[src/rtl/mem_port_arbiter.sv]
// mem_port_arbiter
//   Arbitrates a single unified memory port between the MIPS core and a
//   loader/debug host. The core has priority. If the host has waited MAX_WAIT
//   cycles, the host wins one access. The host can also lock the port for a
//   burst.
//
//   Ports
//     clk, rst               single clock, synchronous active-high reset
//     core_req/we/addr/wdata core request channel
//     core_gnt, core_rdata   core grant (access completes) and read data
//     host_req/we/lock       host request, write qualifier, burst lock
//     host_addr/wdata        host address and write data
//     host_gnt, host_rdata   host grant and read data
//     mem_we/addr/wd, mem_rd unified memory (combinational read, clocked write)
//     locked                 high while the host holds the burst lock
//     conflict_cnt           saturating count of cycles with both requesting
//
//   state        | meaning
//   -------------+-------------------------------------------------------
//   SHARED       | core priority, host served when idle core or starved
//   HOST_LOCKED  | host owns the port until host_lock drops
module mem_port_arbiter #(
  parameter int BUS_WIDTH = 32,
  parameter int MAX_WAIT  = 4
) (
  input  logic                 clk,
  input  logic                 rst,
  input  logic                 core_req,
  input  logic                 core_we,
  input  logic [BUS_WIDTH-1:0] core_addr,
  input  logic [BUS_WIDTH-1:0] core_wdata,
  output logic                 core_gnt,
  output logic [BUS_WIDTH-1:0] core_rdata,
  input  logic                 host_req,
  input  logic                 host_we,
  input  logic                 host_lock,
  input  logic [BUS_WIDTH-1:0] host_addr,
  input  logic [BUS_WIDTH-1:0] host_wdata,
  output logic                 host_gnt,
  output logic [BUS_WIDTH-1:0] host_rdata,
  output logic                 mem_we,
  output logic [BUS_WIDTH-1:0] mem_addr,
  output logic [BUS_WIDTH-1:0] mem_wd,
  input  logic [BUS_WIDTH-1:0] mem_rd,
  output logic                 locked,
  output logic [15:0]          conflict_cnt
);

  localparam logic [3:0] WAIT_LIMIT = 4'(MAX_WAIT);

  typedef enum logic {
    SHARED      = 1'b0,
    HOST_LOCKED = 1'b1
  } state_t;

  state_t      state, state_nxt;
  logic [3:0]  wait_cnt, wait_nxt;
  logic [15:0] conflict_nxt;
  logic        starved;

  assign starved = host_req && (wait_cnt == WAIT_LIMIT);

  always_ff @(posedge clk) begin
    if (rst) begin
      state        <= SHARED;
      wait_cnt     <= '0;
      conflict_cnt <= '0;
    end else begin
      state        <= state_nxt;
      wait_cnt     <= wait_nxt;
      conflict_cnt <= conflict_nxt;
    end
  end

  // The grants are combinational so that an access completes in the same
  // cycle it is requested. Reset masks every grant.
  always_comb begin
    core_gnt  = 1'b0;
    host_gnt  = 1'b0;
    state_nxt = state;
    if (!rst) begin
      case (state)
        SHARED: begin
          if (core_req && !starved) begin
            core_gnt = 1'b1;
          end else if (host_req) begin
            host_gnt = 1'b1;
          end
          if (host_gnt && host_lock) begin
            state_nxt = HOST_LOCKED;
          end
        end
        HOST_LOCKED: begin
          host_gnt = host_req;
          if (!host_lock) begin
            state_nxt = SHARED;
          end
        end
        default: state_nxt = SHARED;
      endcase
    end
  end

  // The wait counter measures how long the host has been requesting without
  // service. It holds at the limit until the host is granted or withdraws.
  always_comb begin
    wait_nxt = '0;
    if (host_req && !host_gnt) begin
      wait_nxt = (wait_cnt >= WAIT_LIMIT) ? WAIT_LIMIT : wait_cnt + 4'd1;
    end
  end

  always_comb begin
    conflict_nxt = conflict_cnt;
    if (core_req && host_req && (conflict_cnt != 16'hFFFF)) begin
      conflict_nxt = conflict_cnt + 16'd1;
    end
  end

  // When there is no grant, the address and write-data lines show the core
  // inputs. mem_we stays low in that case because it is qualified by a grant.
  always_comb begin
    mem_addr = core_addr;
    mem_wd   = core_wdata;
    if (host_gnt) begin
      mem_addr = host_addr;
      mem_wd   = host_wdata;
    end
  end

  assign mem_we     = (core_gnt && core_we) || (host_gnt && host_we);
  assign core_rdata = core_gnt ? mem_rd : '0;
  assign host_rdata = host_gnt ? mem_rd : '0;
  assign locked     = (state == HOST_LOCKED) && !rst;

endmodule

[config.mk]
export PLATFORM = asap7
export DESIGN_NAME = mem_port_arbiter
export DESIGN_NICKNAME = d
export VERILOG_FILES = /design/src/rtl/mem_port_arbiter.sv
export SDC_FILE = /design/constraint.sdc
export NUM_CORES = 1
export LEC_CHECK = 0
export BUFFER_PORTS_ARGS = -buffer_cell BUFx4_ASAP7_75t_R
export CAP_MARGIN = 20
export CORE_ASPECT_RATIO = 0.75
export CORE_MARGIN = 1
export CORE_UTILIZATION = 38
export CORNER = BC
export CTS_CLUSTER_DIAMETER = 8
export DETAILED_ROUTE_END_ITERATION = 16
export PLACE_DENSITY = 0.85
export SLEW_MARGIN = 20
export SYNTH_ARGS = -nofsm -noshare
export SYNTH_HDL_FRONTEND = slang
export SYNTH_SLANG_ARGS = --single-unit
[constraint.sdc]
# times in ps, capacitances in fF
create_clock -name clk -period 290 [get_ports clk]
set_clock_uncertainty 20 [all_clocks]
set_input_delay 14.5 -clock clk [delete_from_list [all_inputs] [get_ports clk]]
set_output_delay 14.5 -clock clk [all_outputs]
set_load 0.5 [all_outputs]
# After elaboration in Yosys (flattened, before gate mapping)
# Index checks and enable logic that the tools add are counted.
# totals
ff_bits,21
inputBits,167
out_inout_bits,148
elab_cells,43
# op_classes
n_addsub,2
n_lt_le_gt_ge,1
n_eq_ne,2
n_mux,17
bitwise_logic,2
reduce_logical,15
# op_table
op,count
$mux 32,4
$add 16x1->16 const B,1
$ne 16x16->1 const B,1
$mux 1,10
$logic_and 1x1->1,9
$add 4x1->4 const B,1
$eq 4x3->1 const B,1
$ge 4x3->1 const B,1
$pmux 1 s2,2
$logic_not 1->1,3
$mux 3,1
$reduce_or 3->1,1
$not 1->1,2
$reduce_or 2->1,1
$logic_or 1x1->1,1

# Depth between registers and ports, before layout
# Gate-level depths: netlist of the first run.
# depth
ltp_word,13
depth_mapped,7
depth_no_buf,5

# Worst setup path after synthesis of the first run
# No wires, ideal clock.
# synth_timing
path_kind,register to register
startpoint,reg conflict_cnt[6]
endpoint,reg conflict_cnt[1]
setup_time_ps,15.2
arrival_ps,187.4
t_required_ps,254.8
path_slack_ps,67.4
path_stages_with_launch,6
path_buffers,1
synth_period_minus_slack_ps,222.6
path_cell_list,DFFHQNx1 OR5x1 OR5x1 BUFx6f NAND3x2 AND3x2
# synth_between
elab_chain_len,2
# synth_lines
element,line_no,text
"start, declared",46,output logic [15:0] conflict_cnt
"start signal, assigned",71,conflict_cnt <= conflict_nxt;
$ne 16x16->1,115,if (core_req && host_req && (conflict_cnt != 16'hFFFF)) begin
$logic_and 1x1->1,115,
# Every way passes these cells.
# A chain may end at the register's enable or synchronous reset.

# Worst setup path in the final report of the first run
# layout_timing
startpoint,reg wait_cnt[0]
endpoint,out mem_wd[16]
# layout_between
elab_chain_len,10
# layout_lines
element,line_no,text
"start, declared",57,"logic [3:0] wait_cnt, wait_nxt;"
"start signal, assigned",70,wait_cnt <= wait_nxt;
$eq 4x3->1,61,assign starved = host_req && (wait_cnt == WAIT_LIMIT);
$logic_and 1x1->1,61,
$logic_not 1->1,84,if (core_req && !starved) begin
$logic_and 1x1->1,84,
$mux 1,84,
$mux 1,82,case (state)
$mux 1,81,if (!rst) begin
$pmux 1 s2,82,
$mux 1,81,
$mux 32,125,if (host_gnt) begin
"end, declared",43,"output logic [BUS_WIDTH-1:0] mem_wd,"
# Every way passes these cells. The select of a mux whose other input is x is not followed.

==> flow_summary.json, run 1 <==
{
  "outcome": "completed",
  "area_growth_pct": 89.0,
  "holdWs_ps": 0.196,
  "netlist_area_um2": 37.3,
  "endpoint": "mem_wd[16]",
  "ys_warn_count": 1,
  "ant_nets": 0,
  "seq_area_frac_synth_pct": 16.4,
  "crit_path_top_delay_cell": "DFFHQNx1",
  "pwr-share-comb_pct": 55.8,
  "viasPerCell": 7.20,
  "die_area_um2": 142,
  "ios": 315,
  "switching_power_uw": 107,
  "drtIter0Drc": 132,
  "wl_m4_um": 259,
  "worstReg2RegStart": "conflict_cnt[6]$_SDFFE_PP0P_",
  "synthDistinctLibCells": 29,
  "clkTransAtPathRegs_ps": 18,
  "hold_class": "in -> reg",
  "worstPathRequired_ps": 256,
  "finalSetupViolCount": 0,
  "swShare_pct": 24.3,
  "first_pass_iters": 4,
  "drive_above_1_share_pct": 73.8,
  "synth_fp_nets": 519,
  "wl_per_cell_um": 2.44,
  "htreeDepth": 1,
  "start_util_pct": 39.1,
  "dp_cells": 697,
  "wl_m3_um": 769,
  "min_period_ps": 272,
  "cp.arrival_ps": 237,
  "io_buffers": 314,
  "crit_buf_inv": 2,
  "worstHoldPathCells": 4,
  "diodes": 0,
  "grt.total_usage_pct": 14.1,
  "die_height_um": 10.6,
  "final_area_um2": 70.5,
  "die-width_um": 13.4,
  "ys_seq_elements": 21,
  "dp.final_hpwl_mm": 1.45,
  "grt_pass1_wl_mm": 2.53,
  "synth_compound_area_share_pct": 44.1,
  "p_leak_uw": 0.0506,
  "placed_area_um2": 69.1,
  "fin_tns_setup_ps": 0,
  "place_congestion": 0.604,
  "cp_top_family": "compound AO/OA/AOI/OAI gates",
  "cp_cell_sequence": "AND3x1 > AO31x2 > OAI21x1 > BUFx4f > AO21x1 > BUFx4",
  "crit_cells": 6,
  "num_rows": 31,
  "post-route-period-util_pct": 93.7,
  "clk_latency_ps": 39,
  "pwr-share-clk_pct": 18.8,
  "yosys.area_share.adder_pct": 0,
  "drv_slew": 0,
  "relSlewSlack_pct": 66.5,
  "max_stage_delay_ps": 47,
  "internal_power_uw": 333,
  "r2r_end": "conflict_cnt[1]$_SDFFE_PP0P_",
  "clock_sinks": 21,
  "p_seq_share_pct": 25.3,
  "reg2regPathDepth": 4,
  "wl_m2_um": 529,
  "cts_buffer_depth": 2,
  "drc": 0,
  "postSynthCellCount": 352,
  "worstSetupEndpointType": "output port",
  "hold_viol": 0,
  "powerDensity_mw_per_mm2": 6250,
  "maxCapViolations": 0,
  "route.vias.total": 5123,
  "drt_wl_total_mm": 1.74,
  "synthXorXnorAreaFrac_pct": 0.430,
  "fillers": 537,
  "root_buffer": "BUFx4",
  "synth_simple_gate_area_share_pct": 28.1,
  "fin_cells": 712,
  "nNetsFinal": 818,
  "path_class": "reg -> out",
  "hold_path.startpoint": "host_req",
  "path_max_fanout": 48,
  "tightest_slew_ps": 107,
  "numCtsBuffers": 3,
  "tritoncts": "done",
  "grt_max_degree": 65,
  "ir_drop_uv": 2270,
  "max_freq_mhz": 3680,
  "syn_avg_cell_area_um2": 0.106,
  "grt_pass1_vias": 4753,
  "rsz0062_at_grt": "false",
  "crit_start": "wait_cnt[0]$_SDFF_PP0_",
  "rrSetupSlack_ps": 41,
  "grt.overflow.total": 0,
  "startpoint_type": "flip-flop",
  "core_um2": 95.4,
  "synth_comb_area_leader": "compound AO/OA/AOI/OAI gates"
}
area by class of cell:
| class | count | area [µm²] | share of cell area, % |
|---|---|---|---|
| multi-input combinational | 266 | 27.1 | 38.5 |
| clock buffer | 4 | 0.539 | 0.765 |
| inverter | 25 | 1.09 | 1.55 |
| sequential | 21 | 6.12 | 8.68 |
| tie | 1 | 0.0437 | 0.0620 |
| tap | 62 | 1.81 | 2.56 |
| timing repair buffer | 333 | 33.8 | 47.9 |
logic make-up after synthesis:
kind of cell | Yosys count
and+or+nand+nor | 110
xor gates and xnor gates | 1
DFF | 21
AOI/OAI and AO/OA | 155
buffers and inverters | 64
other | 1
power by group through the flow:
stage	Sequential [µW]	Combinational [µW]	Clock (µW)
after floorplan	115	83.8	0
after global placement	116	241	0
after detailed placement	116	243	0
after CTS	112	246	83.6
after global routing	112	254	86.5
final	112	246	83.0
worst min-delay path: cells and delay by family:
| family | cells | cell delay, ps |
|---|---|---|
| AND/OR/NAND/NOR | 1 | 11 |
| buffers and inverters | 3 | 46 |
cell usage in the layout, fill, tap and decap left out, drive strengths merged, types with 2 or more instances in the layout:
cell type  count
NAND2          2
AND4           2
AOI21          2
AND3          11
NOR3           4
AND5           4
BUF          337
AO31           2
AO21          72
NOR2           7
AOI211         3
INV           25
OA211         67
AO32           2
OR3            3
AND2          66
DFFHQN        21
OA21           4
OR5            5
OR4            5
layer usage:
metal | vias up | track usage [%] | part of all wire, %
M1 | 1877 | - | -
M2 | 2481 | 25.7 | 30
M3 | 538 | 27.5 | 44
M4 | 217 | 8.25 | 15
M5 | 10 | 7.86 | 10
M6 | 0 | 0 | 0
M7 | - | 0 | 0
Yosys cell counts:
| master | instances | area (µm²) |
|---|---|---|
| AO31x2 | 2 | 0.467 |
| OA21x2 | 4 | 0.408 |
| AO22x1 | 1 | 0.131 |
| DFFHQNx1 | 21 | 6.12 |
| BUFx2 | 37 | 2.70 |
| INVx1 | 25 | 1.09 |
| AO211x2 | 1 | 0.233 |
| BUFx6f | 1 | 0.146 |
| AO21x1 | 72 | 6.30 |
| AND4x1 | 2 | 0.204 |
| OA211x2 | 67 | 7.81 |
| AOI211x1 | 3 | 0.525 |
| NOR2x1 | 7 | 0.612 |
| OR5x1 | 5 | 0.583 |
| NOR3x1 | 4 | 0.642 |
| OAI21x1 | 1 | 0.117 |
| AND3x2 | 1 | 0.102 |
| AO32x1 | 2 | 0.233 |
| OR4x1 | 5 | 0.510 |
| AOI21x1 | 2 | 0.233 |
| TIELOx1 | 1 | 0.0437 |
| OR3x1 | 3 | 0.262 |
| BUFx3 | 1 | 0.0875 |
| AND5x1 | 4 | 0.467 |
| XOR2x2 | 1 | 0.160 |
| AND3x1 | 10 | 0.875 |
| NAND3x2 | 1 | 0.292 |
| AND2x2 | 66 | 5.77 |
| NAND2x1 | 2 | 0.175 |
metrics by stage:
stage | worst slack [ps] | power [µW] | utilization [%]
floorplan | 67.4 | 199 | -
global placement | 43.4 | 357 | 72.4
detailed placement | 39.5 | 358 | 72.4
CTS | 1.89 | 441 | 73.7
global route | 15.2 | 452 | 73.9
finish | 18.3 | 440 | 73.9
flip-flops by register name, summed over array words and instances, names as in the netlist:
| signal | flops |
|---|---|
| conflict_cnt | 16 |
| state | 1 |
| wait_cnt | 4 |
worst min-delay path by stage:
stage	to	slack [ps]
after floorplan	state$_SDFF_PP0_	-5
after global placement	state$_SDFF_PP0_	13
after detailed placement	state$_SDFF_PP0_	13
after CTS	wait_cnt[2]$_SDFF_PP0_	0.3
after global routing	wait_cnt[2]$_SDFF_PP0_	0.05
final	wait_cnt[2]$_SDFF_PP0_	0.2
what timing repair did:
item / in CTS / in global routing
gates resized for setup: 0 / 4
setup buffers: 0 / 2
hold endpoints to repair: 9 / 0
hold buffers: 9 / 0
setup endpoints to repair: 0 / 73
No activity file was read; power rests on OpenSTA's default activity.
==> run 2, diff against run 1 <==
--- a/config.mk
+++ b/config.mk
@@ -13,7 +13,7 @@
 export CORNER = BC
 export CTS_CLUSTER_DIAMETER = 8
 export DETAILED_ROUTE_END_ITERATION = 16
-export PLACE_DENSITY = 0.85
+export PLACE_DENSITY_LB_ADDON = 0.3
 export SLEW_MARGIN = 20
 export SYNTH_ARGS = -nofsm -noshare
 export SYNTH_HDL_FRONTEND = slang
==> run 2 against run 1 <==
Via count shrank 0.43%; routed wire length up 0.86%; setup slack barely moved; first-iteration DRC count up 8.3%; critical path type unchanged; largest power group unchanged.
==> flow_summary.json, run 2 (synthesized netlist as in run 1, its figures left out) <==
{
  "rrSetupSlack_ps": 43,
  "finalSetupViolCount": 0,
  "drv_slew": 0,
  "max_freq_mhz": 3680,
  "path_max_fanout": 49,
  "core_um2": 95.4,
  "first_pass_iters": 4,
  "path_class": "reg -> out",
  "hold_class": "in -> reg",
  "worstSetupEndpointType": "output port",
  "die-width_um": 13.4,
  "drtIter0Drc": 143,
  "p_total_uw": 443,
  "maxCapViolations": 0,
  "area_growth_pct": 89.4,
  "p_seq_share_pct": 25.2,
  "clk_latency_ps": 40,
  "wl_per_cell_um": 2.45,
  "cts_buffer_depth": 2,
  "hold_end": "state$_SDFF_PP0_",
  "cp_cell_sequence": "AND3x1 > AO31x2 > BUFx3 > BUFx6f > OA211x2 > AO21x1 > BUFx4",
  "grt_pass1_wl_mm": 2.54,
  "largestRegisters": "conflict_cnt: 16 flops, wait_cnt: 4 flops, state: 1 flops",
  "mostFrequentLayoutCell": "BUFx4",
  "die_height_um": 10.6,
  "root_buffer": "BUFx4",
  "clkTransAtPathRegs_ps": 20,
  "clock_sinks": 21,
  "drive_above_1_share_pct": 74.0,
  "relSlewSlack_pct": 67.3,
  "hold_path.startpoint": "host_lock",
  "htreeDepth": 1,
  "grt.total_usage_pct": 14.1,
  "tritoncts": "done",
  "p_leak_uw": 0.0507,
  "grt_pass1_vias": 4825,
  "dp.final_hpwl_mm": 1.43,
  "ir_drop_uv": 2490,
  "nNetsFinal": 821,
  "pwr-share-comb_pct": 55.6,
  "cp.arrival_ps": 237,
  "drt_wl_total_mm": 1.75,
  "grt.overflow.total": 0,
  "num_rows": 31,
  "powerDensity_mw_per_mm2": 6270,
  "largest_reg_flops": 16,
  "switching_power_uw": 109,
  "pwr-share-clk_pct": 19.2,
  "tightest_slew_ps": 105,
  "ios": 315,
  "worstHoldPathCells": 5,
  "numCtsBuffers": 3,
  "crit_path_top_delay_cell": "DFFHQNx1",
  "internal_power_uw": 334,
  "outcome": "completed",
  "hold_viol": 0,
  "min_period_ps": 272,
  "drc": 0,
  "route.vias.total": 5101,
  "fin_tns_setup_ps": 0,
  "worstPathRequired_ps": 256,
  "rsz0062_at_grt": "false",
  "start_util_pct": 39.1,
  "r2r_end": "conflict_cnt[1]$_SDFFE_PP0P_",
  "fillers": 507,
  "post-route-period-util_pct": 93.7,
  "worstReg2RegStart": "conflict_cnt[6]$_SDFFE_PP0P_",
  "max_stage_delay_ps": 46,
  "grt_max_degree": 65,
  "layout_common_cells": "BUFx4, AO21x1, OA211x2, AND2x2, INVx1",
  "startpoint_type": "flip-flop",
  "place_congestion": 0.610,
  "regMostFlops": "conflict_cnt",
  "diodes": 0,
  "die_area_um2": 142,
  "ant_nets": 0,
  "reg2regPathDepth": 4,
  "swShare_pct": 24.6,
  "viasPerCell": 7.13,
  "io_buffers": 314
}
-- run 2: cell type report --
type	count	area, µm²	area share (%)
Tap cell	62	1.81	2.56
Clock buffer	4	0.539	0.764
Tie cell	1	0.0437	0.0619
Timing Repair Buffer	336	33.9	48.0
Multi-Input combinational cell	266	27.1	38.4
Inverter	25	1.09	1.55
Sequential cell	21	6.12	8.67
-- run 2: repair_timing --
action,CTS,global route
setup buffers,0,2
hold buffers,11,0
endpoints found under the hold margin,10,0
cloned,0,0
endpoints found under the setup margin,1,77
gates resized for setup,1,2
-- run 2: how the worst max path moves through the flow --
stage                                  from                      endpoint  slack, ps
2_1_floorplan  conflict_cnt[6]$_SDFFE_PP0P_  conflict_cnt[1]$_SDFFE_PP0P_         67
3_3_place_gp   conflict_cnt[6]$_SDFFE_PP0P_  conflict_cnt[1]$_SDFFE_PP0P_         44
3_5_place_dp   conflict_cnt[6]$_SDFFE_PP0P_  conflict_cnt[1]$_SDFFE_PP0P_         41
4_1_cts              wait_cnt[0]$_SDFF_PP0_                        mem_we          2
5_1_grt              wait_cnt[0]$_SDFF_PP0_                        mem_we         12
6_report             wait_cnt[0]$_SDFF_PP0_                     mem_wd[3]         18
-- run 2: stage by stage --
| stage | instance area (µm²) | setup WS (ps) | hold slack, ps | instances | utilization (%) |
|---|---|---|---|---|---|
| 4_1_cts | 70.5 | 1.62 | 4.11 | 713 | 73.9 |
| 6_report | 70.7 | 18.3 | 4.41 | 715 | 74.1 |
| 2_1_floorplan | 37.3 | 67.4 | -5.49 | 352 | - |
| 3_3_place_gp | 69.1 | 44.0 | 12.6 | 698 | 72.4 |
| 5_1_grt | 70.7 | 11.7 | 4.73 | 715 | 74.1 |
| 3_5_place_dp | 69.1 | 41.0 | 12.9 | 698 | 72.4 |
-- run 2: routing by layer --
layer | part of all wire (%) | wire (µm) | vias up | GRT usage (%)
M1 | - | - | 1883 | -
M2 | 30 | 528 | 2480 | 25.8
M3 | 43 | 749 | 542 | 26.0
M4 | 18 | 311 | 178 | 10.3
M5 | 8.7 | 152 | 12 | 7.02
M6 | 0.51 | 9 | 6 | 0.776
M7 | 0 | 0 | - | 0
-- run 2: power by group through the flow --
stage	Sequential, µW	Clock [µW]	Combinational (µW)
final	111	85.1	246
after global routing	111	88.5	254
after CTS	112	85.1	246
after detailed placement	116	0	243
after global placement	116	0	241
after floorplan	115	0	83.8
-- run 2: critical path, delay by kind of cell (launching register included) --
family          cells  cell delay, ps
simple gates        1              17
buf+inv             3              57
flops               1              46
compound gates      3              68
